## config.mk

```make
export PLATFORM = asap7
export DESIGN_NAME = uart_rx_deserializer_flat
export DESIGN_NICKNAME = d
export VERILOG_FILES = /design/src/rtl/uart_rx_if.sv /design/src/rtl/uart_rx_deserializer.sv /design/src/flat_wrapper.sv
export SDC_FILE = /design/constraint.sdc
export NUM_CORES = 1
export LEC_CHECK = 0
export BUFFER_PORTS_ARGS = -buffer_cell BUFx4_ASAP7_75t_R
export CAP_MARGIN = 0
export CELL_PAD_IN_SITES_DETAIL_PLACEMENT = 1
export CELL_PAD_IN_SITES_GLOBAL_PLACEMENT = 2
export CORE_UTILIZATION = 44
export CORNER = TC
export CTS_BUF_LIST = BUFx8_ASAP7_75t_R
export DETAILED_ROUTE_END_ITERATION = 12
export PLACE_DENSITY_LB_ADDON = 0.1
export SLEW_MARGIN = 15
export SYNTH_ARGS = -nofsm -noshare
export SYNTH_HDL_FRONTEND = slang
export SYNTH_SLANG_ARGS = --single-unit
```

## constraint.sdc

```tcl
# times in ps, capacitances in fF
create_clock -name clk -period 660 [get_ports clk]
set_clock_uncertainty 5 [all_clocks]
set_input_delay 0 -clock clk [delete_from_list [all_inputs] [get_ports clk]]
set_output_delay 0 -clock clk [all_outputs]
set_load 1 [all_outputs]
```

## src/rtl/uart_rx_if.sv

```systemverilog
// uart_rx_if: serial line in, held frame with error flags out, valid/ready handshake
interface uart_rx_if #(parameter int DATA_WIDTH = 8);
    logic                  rx;
    logic                  rx_ready;
    logic [DATA_WIDTH-1:0] rx_data;
    logic                  rx_valid;
    logic                  parity_err;
    logic                  framing_err;
    logic                  overrun_err;
    logic                  busy;
    modport master (output rx, rx_ready, input rx_data, rx_valid, parity_err, framing_err, overrun_err, busy);
    modport slave  (input rx, rx_ready, output rx_data, rx_valid, parity_err, framing_err, overrun_err, busy);
endinterface

```

## src/rtl/uart_rx_deserializer.sv

```systemverilog
// uart_rx_deserializer: mid-bit sampling UART receiver with parity/stop checks and one-entry holding register
module uart_rx_deserializer #(
    parameter int CLKS_PER_BIT = 16,
    parameter int DATA_WIDTH   = 8,
    parameter int PARITY_EN    = 1,
    parameter int PARITY_ODD   = 0,
    parameter int STOP_BITS    = 1
) (
    input logic      clk,
    input logic      rst,
    uart_rx_if.slave bus
);
    localparam int CW = $clog2(CLKS_PER_BIT);
    localparam int BW = $clog2(DATA_WIDTH + 1);
    typedef enum logic [2:0] {IDLE, START, DATA, PARITY, STOP, COMMIT, BREAK} state_t;
    state_t                state, nxt;
    logic                  rx_m, rx_s, rx_prev;
    logic [CW-1:0]         cnt;
    logic [BW-1:0]         bit_cnt;
    logic [DATA_WIDTH-1:0] shift_reg, data_q;
    logic                  perr, ferr, valid_q, perr_q, ferr_q, ovr_q;
    logic                  fall, tick, counting, data_last, stop_last;
    assign fall      = !rx_s && rx_prev;
    assign tick      = cnt == '0;
    assign counting  = state inside {START, DATA, PARITY, STOP};
    assign data_last = bit_cnt == BW'(DATA_WIDTH - 1);
    assign stop_last = bit_cnt == BW'(STOP_BITS - 1);
    always_ff @(posedge clk) begin
        if (rst) begin
            rx_m    <= 1'b1;
            rx_s    <= 1'b1;
            rx_prev <= 1'b1;
            state   <= IDLE;
        end else begin
            rx_m    <= bus.rx;
            rx_s    <= rx_m;
            rx_prev <= rx_s;
            state   <= nxt;
        end
    end
    always_comb begin
        nxt = state;
        case (state)
            IDLE:    nxt = fall ? START : IDLE;
            START:   nxt = !tick ? START : rx_s ? IDLE : DATA;
            DATA:    nxt = (tick && data_last) ? (PARITY_EN != 0 ? PARITY : STOP) : DATA;
            PARITY:  nxt = tick ? STOP : PARITY;
            STOP:    nxt = (tick && stop_last) ? COMMIT : STOP;
            COMMIT:  nxt = (ferr && !rx_s) ? BREAK : IDLE;
            BREAK:   nxt = rx_s ? IDLE : BREAK;
            default: nxt = IDLE;
        endcase
    end
    // The bit-period counter idles preloaded with half a bit so START lands mid-bit.
    always_ff @(posedge clk) begin
        if (rst) begin
            cnt       <= '0;
            bit_cnt   <= '0;
            shift_reg <= '0;
            perr      <= 1'b0;
            ferr      <= 1'b0;
        end else begin
            cnt       <= (state == IDLE) ? CW'(CLKS_PER_BIT / 2 - 1) : !counting ? cnt : tick ? CW'(CLKS_PER_BIT - 1) : cnt - 1'b1;
            bit_cnt   <= (state == IDLE) ? '0 : (tick && state == DATA) ? (data_last ? '0 : bit_cnt + 1'b1) : (tick && state == STOP) ? bit_cnt + 1'b1 : bit_cnt;
            shift_reg <= (tick && state == DATA) ? {rx_s, shift_reg[DATA_WIDTH-1:1]} : shift_reg;
            perr      <= (state == IDLE) ? 1'b0 : (tick && state == PARITY) ? (rx_s != (^shift_reg ^ 1'(PARITY_ODD))) : perr;
            ferr      <= (state == IDLE) ? 1'b0 : (tick && state == STOP && !rx_s) ? 1'b1 : ferr;
        end
    end
    always_ff @(posedge clk) begin
        if (rst) begin
            data_q  <= '0;
            valid_q <= 1'b0;
            perr_q  <= 1'b0;
            ferr_q  <= 1'b0;
            ovr_q   <= 1'b0;
        end else begin
            ovr_q <= 1'b0;
            if (state == COMMIT) begin
                if (!valid_q || bus.rx_ready) begin
                    data_q  <= shift_reg;
                    perr_q  <= perr;
                    ferr_q  <= ferr;
                    valid_q <= 1'b1;
                end else begin
                    ovr_q <= 1'b1;
                end
            end else if (valid_q && bus.rx_ready) begin
                valid_q <= 1'b0;
            end
        end
    end
    assign bus.rx_data     = data_q;
    assign bus.rx_valid    = valid_q;
    assign bus.parity_err  = perr_q;
    assign bus.framing_err = ferr_q;
    assign bus.overrun_err = ovr_q;
    assign bus.busy        = state != IDLE;
endmodule

```

## src/flat_wrapper.sv

```systemverilog
// flat-port wrapper written by rule: the top's interface ports become plain ports
module uart_rx_deserializer_flat 
#(
    parameter int CLKS_PER_BIT = 16,
    parameter int DATA_WIDTH   = 8,
    parameter int PARITY_EN    = 1,
    parameter int PARITY_ODD   = 0,
    parameter int STOP_BITS    = 1
)
  (clk, rst, bus_rx, bus_rx_ready, bus_rx_data, bus_rx_valid, bus_parity_err, bus_framing_err, bus_overrun_err, bus_busy);
  uart_rx_if #(.DATA_WIDTH(DATA_WIDTH)) bus_i ();
  input logic clk;
  input logic rst;
  input wire logic [$bits(bus_i.rx)-1:0] bus_rx;
  input wire logic [$bits(bus_i.rx_ready)-1:0] bus_rx_ready;
  output wire logic [$bits(bus_i.rx_data)-1:0] bus_rx_data;
  output wire logic [$bits(bus_i.rx_valid)-1:0] bus_rx_valid;
  output wire logic [$bits(bus_i.parity_err)-1:0] bus_parity_err;
  output wire logic [$bits(bus_i.framing_err)-1:0] bus_framing_err;
  output wire logic [$bits(bus_i.overrun_err)-1:0] bus_overrun_err;
  output wire logic [$bits(bus_i.busy)-1:0] bus_busy;
  assign bus_i.rx = bus_rx;
  assign bus_i.rx_ready = bus_rx_ready;
  assign bus_rx_data = bus_i.rx_data;
  assign bus_rx_valid = bus_i.rx_valid;
  assign bus_parity_err = bus_i.parity_err;
  assign bus_framing_err = bus_i.framing_err;
  assign bus_overrun_err = bus_i.overrun_err;
  assign bus_busy = bus_i.busy;
  uart_rx_deserializer #(.CLKS_PER_BIT(CLKS_PER_BIT), .DATA_WIDTH(DATA_WIDTH), .PARITY_EN(PARITY_EN), .PARITY_ODD(PARITY_ODD), .STOP_BITS(STOP_BITS)) u_core (.clk(clk), .rst(rst), .bus(bus_i));
endmodule
```

==> results by stage <==
Global routing:
- The overall track demand over capacity in global routing is 6.17%.
- The global-route wire length before repair is 697 microns.
- Global routing finished with a remaining overflow of 0.
- The largest net degree at the start of global routing is 26.
- The via count of the first global-routing pass is 1517.

Power and ir drop:
- The switching power of the nets is 0.0263 mW.
- Sequential cells account for 54.8% of the total power.
- Power spread over the standard cell area amounts to 4270 nW/um^2.
- The share of total power in the clock network is 39.5%.
- Combinational cells account for 5.7% of the total power.
- The internal portion of total power is 0.0955 mW.
- The switching portion of total power is 21.6%.
- The leakage dissipation is 28.5 nW.
- IR analysis of the VDD net gives a maximum drop of 1.01 mV.

Timing:
- The post-route setup TNS is 0 ps.
- Setup repair after global routing left no endpoint under its margin.
- The final hold violation count was 0.
- The final number of max-transition violations is 0.
- The transition at the pin with the smallest max-transition slack is 156 ps.
- Of the available clock period, the critical path in the final layout requires 40.2%.
- The peak clock frequency supported by timing is 3770 MHz.
- The number of endpoints failing setup at the final stage is 0.
- Setup slack on the critical path of the routed design comes to 395 ps.
- The clock period minus worst slack is 265 ps.
- Measured against its own limit, the worst slew margin works out to 51.2%.

Route:
- The M4 wire length is 23 microns.
- The number of DRC violations after detailed-routing iteration 0 is 15.
- After detailed routing, the number of vias per cell comes to 5.96.
- The detailed-routing wirelength on M2 is 177 microns.
- Before antenna repair, the detailed router went through 4 iterations.
- The wire length on M3 is 201 microns.
- After detailed routing, the average wire length per cell comes to 1.61 microns.
- The detail route stage leaves a number of antenna-violating nets equal to 0.
- The via total after detailed routing is 1531.
- For this block, the routed nets add up to 414 microns of wire.
- The remaining design rule violation count is 0.

Logic synthesis:
- The average cell area after synthesis is 0.136 sq um.
- The cell count after synthesis is 182.
- Yosys attributes the largest share of cell area to DFFHQNx1_ASAP7_75t_R, OA211x2_ASAP7_75t_R, NAND2x1_ASAP7_75t_R.
- The async set-reset flop share out of synthesis is 0%.
- The post-synthesis cell type with the largest combined area is DFFHQNx1_ASAP7_75t_R.
- Counting flops and latches in the post-synthesis netlist gives 36.
- The share of the yosys chip area belonging to registers is 42.4%.
- The dominant register cell in the synthesized netlist is DFFHQNx1_ASAP7_75t_R.
- The count of warnings emitted by yosys is 1.
- The net count after synthesis is 186.
- The number of unique standard cell types used by synthesis is 30.
- The synthesized netlist occupies a cell area of 24.7 sq um.
- The top cell type by area accounts for 42.4% of the synthesized area.

Clocking:
- The clock transition at the registers of the reported paths is 15 ps.
- The CTS H-tree depth is 2.
- At the later pin of the worst-skew pair, clock insertion delay measures 47 ps.
- The CTS buffer count is 5.
- Once the clock tree was built, the setup fixing pass inserted 0 buffers.
- The post-cts resize count is 0.
- The cell chosen for the clock root is BUFx8_ASAP7_75t_R.
- For this design, the sink count on the clock tree is 36.
- TritonCTS built the clock tree.
- The clock passes through at most 2 buffers.

Cells and area:
- The net count reported at finish is 207.
- The final instance count without filler cells is 257.
- Compared with the post-synthesis result, the final layout area differs by 15.2%.
- The number of antenna repair diodes is 0.
- The share of cells above drive strength 1 is 38.9%.

Die:
- The count of boundary I/O pins is 17.
- The initialized floorplan defines 27 standard-cell rows.
- The floorplan step defined a core boundary enclosing 54.3 sq um.
- The initial utilization of the core area, before any placement, comes to 45.5%.
- The die covers 90.2 sq um.
- The y dimension of the die is 9.50 microns.
- The x dimension of the die is 9.50 microns.

Critical path:
- Along the worst path, the maximum fanout reaches 8.
- STA classifies the critical path endpoint as a flop.
- The data arrival time of the critical path is 296 ps.
- The setup path with the least slack is of type reg -> reg.
- STA classifies the critical path startpoint as a flop.
- The required arrival time at the worst endpoint is 690 ps.

Hold path:
- The path class of the tightest hold or removal check is in -> reg.

Placement:
- The placed wire-length estimate after detailed placement is 302 microns.
- The count of buffers added on input and output ports is 16.
- The final weighted congestion of routability-driven global placement is 0.540.
- The placed instance count is 243.
- The pre-CTS setup slack is 393 ps.

Flow run:
- The tool flagged a number of max-cap violations equal to 0.

Status:
- The run finished with clean final reports.
## cell usage after synthesis (2+ instances only)
cell type,number
DFFHQNx1_ASAP7_75t_R,36
INVx1_ASAP7_75t_R,25
OA211x2_ASAP7_75t_R,21
NAND2x1_ASAP7_75t_R,20
AND3x1_ASAP7_75t_R,11
OA21x2_ASAP7_75t_R,9
OR3x1_ASAP7_75t_R,9
XNOR2x2_ASAP7_75t_R,5
AND2x2_ASAP7_75t_R,4
BUFx2_ASAP7_75t_R,4
OAI21x1_ASAP7_75t_R,4
XNOR2x1_ASAP7_75t_R,4
AND4x1_ASAP7_75t_R,3
BUFx4f_ASAP7_75t_R,3
NOR2x1_ASAP7_75t_R,3
AOI21x1_ASAP7_75t_R,2
BUFx6f_ASAP7_75t_R,2
INVx2_ASAP7_75t_R,2
OR2x2_ASAP7_75t_R,2
XOR2x1_ASAP7_75t_R,2
XOR2x2_ASAP7_75t_R,2
## cell type report
cell class                 count  area (sq um)
multi-input combinational    110          12.1
inverter                      27          1.21
tap                           54          1.57
sequential                    36          10.5
clock buffer                   5         0.875
clock inverter                 2         0.102
fill                         371          25.8
timing repair buffer          23          2.14
## power groups by stage
stage / clock network (mW) / logic (mW) / registers [mW]
finish: 0.0481 / 0.00699 / 0.0667
global route: 0.0504 / 0.00736 / 0.0667
CTS: 0.0485 / 0.00703 / 0.0667
detailed placement: 0 / 0.00628 / 0.0687
global placement: 0 / 0.00627 / 0.0687
floorplan: 0 / 0.00634 / 0.0681
## cell usage in the layout, fill, tap and decap left out
cell type              n
INVx2_ASAP7_75t_R      3
AND2x2_ASAP7_75t_R     4
AOI21x1_ASAP7_75t_R    2
NAND3x2_ASAP7_75t_R    1
XOR2x1_ASAP7_75t_R     2
AO21x1_ASAP7_75t_R     1
OR4x1_ASAP7_75t_R      1
AND4x1_ASAP7_75t_R     3
OR3x2_ASAP7_75t_R      1
BUFx4_ASAP7_75t_R     16
OR3x1_ASAP7_75t_R      9
INVx1_ASAP7_75t_R     26
NOR2x2_ASAP7_75t_R     1
XOR2x2_ASAP7_75t_R     2
OA211x2_ASAP7_75t_R   21
XNOR2x1_ASAP7_75t_R    4
NAND2x2_ASAP7_75t_R    1
XNOR2x2_ASAP7_75t_R    5
BUFx8_ASAP7_75t_R      5
OA21x2_ASAP7_75t_R     9
AO22x1_ASAP7_75t_R     1
NAND2x1_ASAP7_75t_R   20
AND2x4_ASAP7_75t_R     1
BUFx2_ASAP7_75t_R      7
NOR2x1_ASAP7_75t_R     3
DFFHQNx1_ASAP7_75t_R  36
OR2x2_ASAP7_75t_R      2
OAI21x1_ASAP7_75t_R    4
AO32x1_ASAP7_75t_R     1
AND3x1_ASAP7_75t_R    11
## worst max-delay path, stage by stage, from the launching register on
cell and delay (ps):
DFFHQNx1_ASAP7_75t_R 65, AND4x1_ASAP7_75t_R 76, NAND2x2_ASAP7_75t_R 20, OR3x1_ASAP7_75t_R 44
NAND2x1_ASAP7_75t_R 15, OA211x2_ASAP7_75t_R 27
## timing repair
| action | CTS | global route |
|---|---|---|
| setup endpoints to repair | 0 | 0 |
| endpoints found under the hold margin | 4 | 0 |
| hold buffers | 7 | 0 |
## worst paths after layout
check | from | to | slack [ps] | cells after the start
worst max-delay path | u_core.cnt[1] | u_core.perr | 395 | 5
worst min-delay path | bus_rx_ready | u_core.bus.overrun_err | 8 | 5
worst max register to register | u_core.cnt[1] | u_core.perr | 395 | 5
worst min register to register | u_core.rx_m | u_core.rx_s | 41 | 1
## metal layers
metal / share of wire (%) / track usage (%)
M4: 5.6 / 1.98
M5: 2.9 / 2.21
M6: 0 / 0
M7: 0 / 0
M2: 43 / 13.7
M3: 49 / 12.2
## per-stage QoR
| step | total power [mW] | cell area, sq um | hold slack (ps) | util [%] |
|---|---|---|---|---|
| 4_1_cts | 0.122 | 28.5 | 8.25 | 52.5 |
| 3_5_place_dp | 0.0750 | 27.0 | 19.5 | 49.7 |
| 2_1_floorplan | 0.0744 | 24.7 | 3.31 | - |
| 6_report | 0.122 | 28.5 | 7.67 | 52.5 |
| 3_3_place_gp | 0.0749 | 27.0 | 19.6 | 49.7 |
| 5_1_grt | 0.124 | 28.5 | 9.25 | 52.5 |
## cells by family after synthesis
group                     count (synthesis)  share of synthesized area [%]
xor gates and xnor gates                 13                           8.78
DFF                                      36                           42.4
AOI/OAI and AO/OA                        39                           17.8
and+or+nand+nor                          58                           22.3
buffers and inverters                    36                           8.66
(Power assumes the default switching activity.)
